==> config.mk <==
export PLATFORM = asap7
export DESIGN_NAME = uart_sipo_rx
export DESIGN_NICKNAME = d
export VERILOG_FILES = /design/src/rtl/uart_sipo_rx.sv
export SDC_FILE = /design/constraint.sdc
export NUM_CORES = 1
export LEC_CHECK = 0
export BUFFER_PORTS_ARGS = -buffer_cell BUFx2_ASAP7_75t_R
export CAP_MARGIN = 20
export CORE_ASPECT_RATIO = 0.5
export CORE_MARGIN = 3
export CORE_UTILIZATION = 60
export CORNER = BC
export CTS_BUF_LIST = BUFx4_ASAP7_75t_R BUFx8_ASAP7_75t_R
export DETAILED_ROUTE_END_ITERATION = 16
export PLACE_DENSITY = 0.92
export SLEW_MARGIN = 15
export SYNTH_ARGS = -nofsm -noshare
export SYNTH_HDL_FRONTEND = slang
export SYNTH_SLANG_ARGS = --single-unit
==> constraint.sdc <==
# times in ps, capacitances in fF
create_clock -name BaudOut -period 412 [get_ports BaudOut]
set_input_delay 82.4 -clock BaudOut [delete_from_list [all_inputs] [get_ports BaudOut]]
set_output_delay 82.4 -clock BaudOut [all_outputs]
set_load 1 [all_outputs]
==> src/rtl/uart_sipo_rx.sv <==
// UART receive deserializer: 16x oversampled start detection, 7/8 data bits LSB-first,
// optional odd/even parity and 1/2 stop bits, with a one-cycle done pulse and error flags.
module uart_sipo_rx #(
  parameter int OVERSAMPLE = 16
) (
  input  logic       BaudOut,
  input  logic       rst,
  input  logic       data_in,
  input  logic [1:0] parity_type,
  input  logic       stop_bits,
  input  logic       data_length,
  output logic [7:0] data_parll,
  output logic       rx_active,
  output logic       rx_done,
  output logic       parity_error,
  output logic       stop_error
);

  localparam int TW = $clog2(OVERSAMPLE);
  localparam logic [TW-1:0] TICK_MID = TW'(OVERSAMPLE / 2 - 1);
  localparam logic [TW-1:0] TICK_END = TW'(OVERSAMPLE - 1);

  typedef enum logic [2:0] {
    IDLE   = 3'd0,
    START  = 3'd1,
    DATA   = 3'd2,
    PARITY = 3'd3,
    STOP   = 3'd4,
    DONE   = 3'd5
  } state_t;

  state_t          state_q;
  logic [1:0]      sync_q;
  logic            s_prev_q;
  logic [TW-1:0]   tick_q;
  logic [2:0]      bit_q;
  logic [7:0]      shreg_q;
  logic [1:0]      ptype_q;
  logic            stop2_q;
  logic            len8_q;
  logic            par_flag_q;
  logic            stop_flag_q;
  logic            s;

  assign s = sync_q[1];

  // Returns 1 when data ones plus the parity bit disagree with the selected sense.
  function automatic logic parity_bad(input logic [7:0] sh, input logic len8,
                                      input logic [1:0] ptype, input logic pbit);
    logic ones;
    ones = len8 ? (^sh) : (^sh[7:1]);
    if (ptype == 2'b01) begin
      parity_bad = ~(ones ^ pbit);
    end else begin
      parity_bad = ones ^ pbit;
    end
  endfunction

  // Two-flop synchronizer plus a delayed copy for falling-edge detection.
  always_ff @(posedge BaudOut) begin
    if (rst) begin
      sync_q   <= 2'b11;
      s_prev_q <= 1'b1;
    end else begin
      sync_q   <= {sync_q[0], data_in};
      s_prev_q <= sync_q[1];
    end
  end

  // Frame FSM; outputs are loaded on the final stop sample so rx_done is high during DONE.
  always_ff @(posedge BaudOut) begin
    if (rst) begin
      state_q      <= IDLE;
      tick_q       <= '0;
      bit_q        <= 3'd0;
      shreg_q      <= 8'h00;
      ptype_q      <= 2'b00;
      stop2_q      <= 1'b0;
      len8_q       <= 1'b0;
      par_flag_q   <= 1'b0;
      stop_flag_q  <= 1'b0;
      data_parll   <= 8'h00;
      rx_active    <= 1'b0;
      rx_done      <= 1'b0;
      parity_error <= 1'b0;
      stop_error   <= 1'b0;
    end else begin
      case (state_q)
        IDLE: begin
          if (s_prev_q && !s) begin
            tick_q    <= '0;
            rx_active <= 1'b1;
            state_q   <= START;
          end
        end
        START: begin
          tick_q <= tick_q + TW'(1);
          if (tick_q == TICK_MID) begin
            if (!s) begin
              ptype_q     <= parity_type;
              stop2_q     <= stop_bits;
              len8_q      <= data_length;
              tick_q      <= '0;
              bit_q       <= 3'd0;
              par_flag_q  <= 1'b0;
              stop_flag_q <= 1'b0;
              state_q     <= DATA;
            end else begin
              rx_active <= 1'b0;
              state_q   <= IDLE;
            end
          end
        end
        DATA: begin
          tick_q <= tick_q + TW'(1);
          if (tick_q == TICK_END) begin
            shreg_q <= {s, shreg_q[7:1]};
            if (bit_q == (len8_q ? 3'd7 : 3'd6)) begin
              bit_q   <= 3'd0;
              state_q <= ((ptype_q == 2'b01) || (ptype_q == 2'b10)) ? PARITY : STOP;
            end else begin
              bit_q <= bit_q + 3'd1;
            end
          end
        end
        PARITY: begin
          tick_q <= tick_q + TW'(1);
          if (tick_q == TICK_END) begin
            par_flag_q <= parity_bad(shreg_q, len8_q, ptype_q, s);
            state_q    <= STOP;
          end
        end
        STOP: begin
          tick_q <= tick_q + TW'(1);
          if (tick_q == TICK_END) begin
            if (stop2_q && (bit_q == 3'd0)) begin
              stop_flag_q <= stop_flag_q | ~s;
              bit_q       <= 3'd1;
            end else begin
              data_parll   <= len8_q ? shreg_q : {1'b0, shreg_q[7:1]};
              parity_error <= par_flag_q;
              stop_error   <= stop_flag_q | ~s;
              rx_done      <= 1'b1;
              state_q      <= DONE;
            end
          end
        end
        DONE: begin
          rx_done   <= 1'b0;
          rx_active <= 1'b0;
          state_q   <= IDLE;
        end
        default: begin
          rx_done   <= 1'b0;
          rx_active <= 1'b0;
          state_q   <= IDLE;
        end
      endcase
    end
  end

endmodule

# --- Word level (Yosys, flattened, before mapping) ---
# Cells that the tools add are included.
word_totals:
  reg_bits: 39
  word_cells: 107
op_classes:
  n_addsub: 2
  n_eq_ne: 19
  mux: 39
  bitwise_logic: 7
  n_reduce_logical: 24
ops:
  columns: ["op", "count"]
  rows:
  - ["$mux W3", 14]
  - ["$ne A2 B2 Y1 const B", 10]
  - ["$pmux W3 S5", 1]
  - ["$mux W1", 13]
  - ["$mux W4", 3]
  - ["$pmux W4 S3", 1]
  - ["$pmux W3 S3", 1]
  - ["$reduce_and A3 Y1", 3]
  - ["$mux W8", 1]
  - ["$reduce_and A4 Y1", 2]
  - ["$reduce_xor A8 Y1", 1]
  - ["$reduce_and A7 Y1", 1]
  - ["$reduce_xor A7 Y1", 1]
  - ["$eq A3 B2 Y1 const B", 2]
  - ["$logic_not A3 Y1", 2]
  - ["$pmux W1 S2", 3]
  - ["$reduce_and A6 Y1", 1]
  - ["$reduce_bool A3 Y1", 2]
  - ["$not A1 Y1", 5]
  - ["$reduce_and A5 Y1", 1]
  - ["$add A4 B1 Y4 const B", 1]
  - ["$eq A4 B3 Y1 const B", 1]
  - ["$eq A4 B4 Y1 const B", 1]
  - ["$reduce_and A2 Y1", 2]
  - ["other kinds (16)", 18]

# --- Logic depth before layout (Yosys ltp) ---
# Gate-level depths: netlist (run 1).
depth:
  ltp_word: 7
  depth_mapped: 9
  ltp_nobuf: 6

# --- Worst setup path before layout (run 1) ---
# No wires, ideal clock.
synth_path:
  kind: "flip-flop to flip-flop"
  start: "reg tick_q[0]"
  end: "reg bit_q[0]"
  arrival_ps: 171.1
  required_time_ps: 396.8
  setup_slack_ps: 225.7
  stages_incl_launch_ff: 7
  period_less_slack_ps: 186.3
  cell_sequence: "DFFHQNx1 -> NOR3x1 -> AND2x2 -> AND2x4 -> AOI21x1 -> OR2x2 -> OA211x2"
synth_via:
  elab_chain_cells: 3
  word_cells_on_any_way: 6
  classes_between: "5 x eq/ne; 1 x reduce/logical"
synth_lines:
  columns: ["element", "line", "rtl"]
  rows:
  - ["start, declared", "35", "logic [TW-1:0] tick_q;"]
  - ["start signal, assigned", "97", "tick_q <= tick_q + TW'(1);"]
  - ["start signal, assigned", "115", "tick_q <= tick_q + TW'(1);"]
  - ["start signal, assigned", "127", "tick_q <= tick_q + TW'(1);"]
  - ["$eq A4 B4 Y1 or $eq A4 B3 Y1 (tied branches)", "116, 135, 98", null]
  - ["$ne A2 B2 Y1 (no source line)", null, null]
  - ["$reduce_and A6 Y1 (no source line) (*)", null, null]
  - ["end signal, assigned", "122", "bit_q <= bit_q + 3'd1;"]
  - ["end, declared", "36", "logic [2:0] bit_q;"]
# Every way passes the cells marked *; elsewhere a longest branch is shown, timed or not.
# A chain may end at the register's enable or synchronous reset.

# --- Worst setup path in the final report (run 1) ---
layout_path:
  start: "reg state_q[1]"
  end: "reg data_parll[1]"
layout_via:
  elab_chain_cells: 2
layout_lines:
  columns: ["element", "line", "rtl"]
  rows:
  - ["start, declared", "32", "state_t state_q;"]
  - ["start signal, assigned", "120", "state_q <= ((ptype_q == 2'b01) || (ptype_q == 2'b10)) ? PARITY : STOP;"]
  - ["$eq A3 B3 Y1", "88", "case (state_q)"]
  - ["$reduce_and A3 Y1 (no source line)", null, null]
  - ["end signal, assigned", "140", "data_parll <= len8_q ? shreg_q : {1'b0, shreg_q[7:1]};"]
  - ["end, declared", "12", "output logic [7:0] data_parll,"]
# No other way between the ends.

==> impl_metrics.env, run 1 <==
export IMPL_hold_viol=0
export IMPL_h_tree_depth=2
export IMPL_gp_congestion=0.531
export IMPL_cts_resized=0
export IMPL_postRouteAntennaNets=0
export IMPL_layout_drive_gt1_share_pct=42.2
export IMPL_clock_path_buffers=2
export IMPL_numCtsBuffers=5
export IMPL_setup_violations_final=0
export IMPL_start_util_pct=63.4
export IMPL_yosysMostFrequentCell="DFFHQNx1"
export IMPL_leakagePower_nw=22.6
export IMPL_holdBufCountCts=0
export IMPL_endpoint_kind="flip-flop"
export IMPL_hp_class="flip-flop to flip-flop"
export IMPL_synth_area_leaders="DFFHQNx1 36%, OA211x2 8.9%, AOI211x1 6.2%"
export IMPL_worstPathRequired_ps=442
export IMPL_grt_max_degree=29
export IMPL_insertion_delay_ps=43
export IMPL_period_share_pct=57.2
export IMPL_cts_root_buffer="BUFx4"
export IMPL_seqPwrFrac_pct=55.8
export IMPL_routed_wl_um=565
export IMPL_ir_drop_mv=3.12
export IMPL_area_delta_synth_final_pct=6.24
export IMPL_core_area_sq_um=49.3
export IMPL_cp_top_family="simple AND/OR/NAND/NOR gates"
export IMPL_die_h_um=11.1
export IMPL_drv_slew=0
export IMPL_p_sw_mw=0.0760
export IMPL_tightest_slew_ps=127
export IMPL_yosysWarningCount=1
export IMPL_synth_seq_cells=39
export IMPL_p_int_mw=0.196
export IMPL_status="finished, final reports clean"
export IMPL_clock_skew_ps=2.77
export IMPL_dpl_instance_area_sq_um=32.5
export IMPL_grt_pass1_vias=1945
export IMPL_cts_clk_slew_worst_paths_ps=19
export IMPL_yosysTopAreaCellShare_pct=36.3
export IMPL_finalCoreUtilization_pct=67.4
export IMPL_cts_tree="built"
export IMPL_crit_chain="NAND2x2 -> OR2x2 -> OR3x1 -> INVx5 -> OA211x2 -> AOI211x1"
export IMPL_rows=18
export IMPL_tns_ps=0
export IMPL_drt_pass1_iter_count=4
export IMPL_grt_ovfl_total=0
export IMPL_syn_cell_area_sq_um=31.3
export IMPL_vias=2087
export IMPL_arrival_ps=266
export IMPL_seq_area_frac_synth_pct=36.3
export IMPL_rsz0062_at_grt="no"
export IMPL_cap_violations=0
export IMPL_pin_count=19
export IMPL_final_area_sq_um=33.2
export IMPL_combinationalPowerShare_pct=12.9
export IMPL_path_class="flip-flop to flip-flop"
export IMPL_grt_pass1_wl_um=911
export IMPL_synth_commonest_cells="39 x DFFHQNx1, 29 x INVx1, 24 x OA211x2"
export IMPL_p_per_area_nw_per_um2=8190
export IMPL_start_kind="flip-flop"
export IMPL_slew_headroom_pct=60.3
export IMPL_vias_per_cell=7.27
export IMPL_wl_per_cell_um=1.97
export IMPL_cp_num_buf_inv=1
export IMPL_slowest_delay_ps=69
export IMPL_drc_errors=0
export IMPL_fin_nets=257
export IMPL_dp_hpwl_um=432
export IMPL_worstPathMaxFanout=12
export IMPL_period_minus_slack_ps=236
export IMPL_cp_slowest_cell="DFFHQNx1"
export IMPL_synth_ff_type="DFFHQNx1"
export IMPL_antenna_cells=0
export IMPL_dr_first_iter_drc_count=24
export IMPL_dieArea_sq_um=180
export IMPL_fmaxAchievable_mhz=4240
export IMPL_total_power_mw=0.272
export IMPL_fill_cells=235
export IMPL_synth_area_leader_cell="DFFHQNx1"
export IMPL_grt_use_total_pct=3.78
export IMPL_avgSynthCellArea_sq_um=0.133
export IMPL_synth_nets=242
export IMPL_async_reset_ff_share_pct=0
export IMPL_cts_sinks=39
export IMPL_swShare_pct=27.9
export IMPL_syn_instance_count=235
export IMPL_clkPwrFrac_pct=31.4
export IMPL_port_buffer_count=18
export IMPL_postCtsSetupBuffers=0
export IMPL_ys_types=35
export IMPL_die_w_um=16.2
-- placed cells by master, fill, tap and decap left out, types with 5 or more instances in the layout --
cell / instances
AND2x2: 8
AND3x1: 8
AO21x1: 13
AOI211x1: 11
BUFx2: 18
BUFx4: 5
DFFHQNx1: 39
INVx1: 29
NAND2x1: 15
NOR2x1: 11
OA211x2: 24
OA21x2: 12
OR2x2: 10
OR3x1: 5
XNOR2x2: 11
-- power by group through the flow --
stage | combinational (mW) | sequential (mW) | clock [mW]
after floorplan | 0.0360 | 0.154 | 0
after global placement | 0.0341 | 0.157 | 0
after detailed placement | 0.0347 | 0.157 | 0
after CTS | 0.0349 | 0.152 | 0.0858
after global routing | 0.0363 | 0.152 | 0.0904
final | 0.0350 | 0.152 | 0.0854
-- metrics by stage --
step	setup slack [ps]	hold slack, ps	std cells
floorplan	226	30.4	235
global placement	159	31.2	279
detailed placement	154	31.9	279
CTS	180	29.6	287
global route	170	31.3	287
finish	176	29.0	287
-- sequential cells by signal, summed over array words and instances, names as in the netlist --
name / cells
s_prev_q: 1
par_flag_q: 1
len8_q: 1
bit_q: 3
stop_flag_q: 1
rx_active: 1
parity_error: 1
sync_q: 2
ptype_q: 2
state_q: 3
stop2_q: 1
data_parll: 8
stop_error: 1
tick_q: 4
shreg_q: 8
rx_done: 1
-- per-layer routing --
layer / global-route usage, % / vias to the layer above / wire length (um)
M6: 0 / 0 / 0
M4: 1.13 / 21 / 52
M2: 8.58 / 1095 / 209
M7: 0 / - / 0
M3: 7.34 / 136 / 282
M5: 1.26 / 2 / 20
M1: - / 833 / -
-- worst paths after layout --
path / start / to / slack, ps / cells after the start
min: sync_q[0] / sync_q[1] / 29 / 1
max: state_q[1] / data_parll[1] / 176 / 6
min reg2reg: sync_q[0] / sync_q[1] / 29 / 1
max reg2reg: state_q[1] / data_parll[1] / 176 / 6
-- logic make-up after synthesis --
| group | after synthesis | share of synthesized area, % |
|---|---|---|
| simple gates | 70 | 21.2 |
| compound gates | 70 | 26.9 |
| flops | 39 | 36.3 |
| xor+xnor | 14 | 7.18 |
| buf+inv | 42 | 8.43 |
-- layout make-up --
| type | instances | area (sq um) | share of cell area, % |
|---|---|---|---|
| Multi-Input combinational cell | 154 | 17.3 | 52.0 |
| Sequential cell | 39 | 11.4 | 34.2 |
| Inverter | 32 | 1.49 | 4.47 |
| Timing Repair Buffer | 18 | 1.31 | 3.95 |
| Tap cell | 36 | 1.05 | 3.16 |
| Clock buffer | 5 | 0.510 | 1.54 |
| Clock inverter | 3 | 0.233 | 0.702 |
Note: power is estimated with default switching activity, not from simulation.
==> run 2, diff against run 1 <==
Settings changed: ABC_AREA set to 1, PLACE_DENSITY 0.92 to 0.91.
Clock period 412 ps to 240 ps, I/O delays scaled along.
==> impl_metrics.env, run 2 <==
export IMPL_fill_cells=271
export IMPL_cts_resized=0
export IMPL_grt_pass1_vias=2118
export IMPL_fmaxAchievable_mhz=4950
export IMPL_syn_instance_count=276
export IMPL_gp_congestion=0.526
export IMPL_wl_m3_um=291
export IMPL_postRouteAntennaNets=0
export IMPL_numCtsBuffers=5
export IMPL_leakagePower_nw=25.4
export IMPL_yosysTopAreaCellShare_pct=33.2
export IMPL_synth_seq_cells=39
export IMPL_holdBufCountCts=0
export IMPL_die_h_um=11.3
export IMPL_mostFrequentLayoutCells="39 x INVx1, 39 x DFFHQNx1, 27 x OA21x2"
export IMPL_dpl_instance_area_sq_um=35.9
export IMPL_syn_cell_area_sq_um=34.2
export IMPL_drc_errors=0
export IMPL_start_util_pct=66.2
export IMPL_seq_area_frac_synth_pct=33.2
export IMPL_clock_path_buffers=2
export IMPL_synth_nets=283
export IMPL_antenna_cells=0
export IMPL_route_layer_m2_wl_um=226
export IMPL_ir_drop_mv=4.91
export IMPL_synth_ff_type="DFFHQNx1"
export IMPL_cts_tree="built"
export IMPL_tns_ps=0
export IMPL_grt_max_degree=21
export IMPL_tightest_slew_ps=114
export IMPL_start_kind="flip-flop"
export IMPL_avgSynthCellArea_sq_um=0.124
export IMPL_cap_violations=0
export IMPL_drv_slew=0
export IMPL_arrival_ps=237
export IMPL_rsz0062_at_grt="no"
export IMPL_cts_root_buffer="BUFx4"
export IMPL_grt_ovfl_total=0
export IMPL_fin_nets=301
export IMPL_area_delta_synth_final_pct=7.15
export IMPL_async_reset_ff_share_pct=0
export IMPL_period_share_pct=84.1
export IMPL_h_tree_depth=2
export IMPL_grt_use_total_pct=3.85
export IMPL_synth_area_leader_cell="DFFHQNx1"
export IMPL_ys_types=33
export IMPL_worstPathMaxFanout=9
export IMPL_insertion_delay_ps=42
export IMPL_port_buffer_count=18
export IMPL_cts_clk_slew_worst_paths_ps=18
export IMPL_synth_commonest_cells="39 x DFFHQNx1, 39 x INVx1, 27 x OA21x2"
export IMPL_hp_class="primary input to flip-flop"
export IMPL_path_class="flip-flop to flip-flop"
export IMPL_setup_violations_final=0
export IMPL_yosysWarningCount=1
export IMPL_dr_first_iter_drc_count=17
export IMPL_endpoint_kind="flip-flop"
export IMPL_period_minus_slack_ps=202
export IMPL_status="finished, final reports clean"
export IMPL_vias_per_cell=6.78
export IMPL_die_w_um=16.7
export IMPL_core_area_sq_um=51.7
export IMPL_rows=18
export IMPL_p_per_area_nw_per_um2=15100
export IMPL_vias=2243
export IMPL_wl_m4_um=57
export IMPL_synth_area_leaders="DFFHQNx1 33%, OA21x2 8.0%, NAND2x1 6.6%"
export IMPL_clock_skew_ps=2.63
export IMPL_pin_count=19
export IMPL_cts_sinks=39
export IMPL_finalCoreUtilization_pct=71.0
export IMPL_routed_wl_um=583
export IMPL_worstPathRequired_ps=275
export IMPL_drt_pass1_iter_count=2
export IMPL_dp_hpwl_um=470
export IMPL_top_regs="data_parll: 8 flops, shreg_q: 8 flops, tick_q: 4 flops"
export IMPL_postCtsSetupBuffers=0
export IMPL_slew_headroom_pct=64.5
export IMPL_wl_per_cell_um=1.76
export IMPL_final_area_sq_um=36.7
export IMPL_layout_drive_gt1_share_pct=36.3
export IMPL_dieArea_sq_um=189
export IMPL_hold_viol=0
export IMPL_timing_hold_ws_ps=17.7
export IMPL_grt_pass1_wl_um=975
run 2: cell types whose count changed in the layout (fill, tap and decap cells not counted), moves of 5 or more:
cell and change:
OA21x2 +15, OA211x2 -19, AOI211x1 -8, AOI21x1 +17
NAND2x1 +11, XOR2x2 +10, XNOR2x2 -10, AO21x1 +9
OR2x2 -9, INVx1 +10, OAI21x1 +5
run 2: layout make-up:
| type | instances | area (sq um) | share of cell area (%) |
|---|---|---|---|
| clock inverter | 2 | 0.146 | 0.397 |
| multi-input combinational | 181 | 19.8 | 53.8 |
| inverter | 46 | 2.19 | 5.96 |
| sequential | 39 | 11.4 | 31.0 |
| tap | 36 | 1.05 | 2.86 |
| clock buffer | 6 | 0.612 | 1.67 |
| timing repair buffer | 21 | 1.57 | 4.29 |
run 2: through the flow:
stage	power (mW)	worst slack [ps]	std cells
2_1_floorplan	0.403	52.2	276
3_3_place_gp	0.410	41.8	323
3_5_place_dp	0.412	37.6	323
4_1_cts	0.555	39.8	331
5_1_grt	0.567	32.4	331
6_report	0.554	38.1	331
run 2: final timing paths:
check,start,end,slack [ps],depth (start not counted)
worst max-delay path,state_q[0],bit_q[0],38,7
worst min-delay path,data_in,sync_q[0],18,2
worst max register to register,state_q[0],bit_q[0],38,7
worst min register to register,sync_q[0],sync_q[1],30,1
run 2: cell families (layout without fill, tap and decap cells):
group                     Yosys count  in the layout  synth area share (%)
DFF                                39             39                  33.2
and+or+nand+nor                    81             81                  24.4
xor gates and xnor gates           14             14                  6.56
AOI/OAI and AO/OA                  86             86                  26.7
buffers and inverters              56             75                  9.11
run 2: worst max-delay path, cell delays in order (launching register included):
cell      delay, ps
DFFHQNx1         60
INVx3            16
AND3x1           30
OAI21x1          22
NAND3x2          23
NAND2x2          15
AND2x4           19
NOR2x2            6
run 2: routing by layer:
metal	vias to the layer above	track usage, %	share of wire, %
M1	927	-	-
M2	1190	8.39	39
M3	109	7.84	50
M4	17	1.59	9.8
M5	0	0.696	1.4
M6	0	0	0
M7	-	0	0
run 2: power breakdown:
group | internal [mW] | total [mW] | switching (mW)
combinational | 0.0575 | 0.129 | 0.0716
clock | 0.0638 | 0.149 | 0.0855
sequential | 0.262 | 0.275 | 0.0131
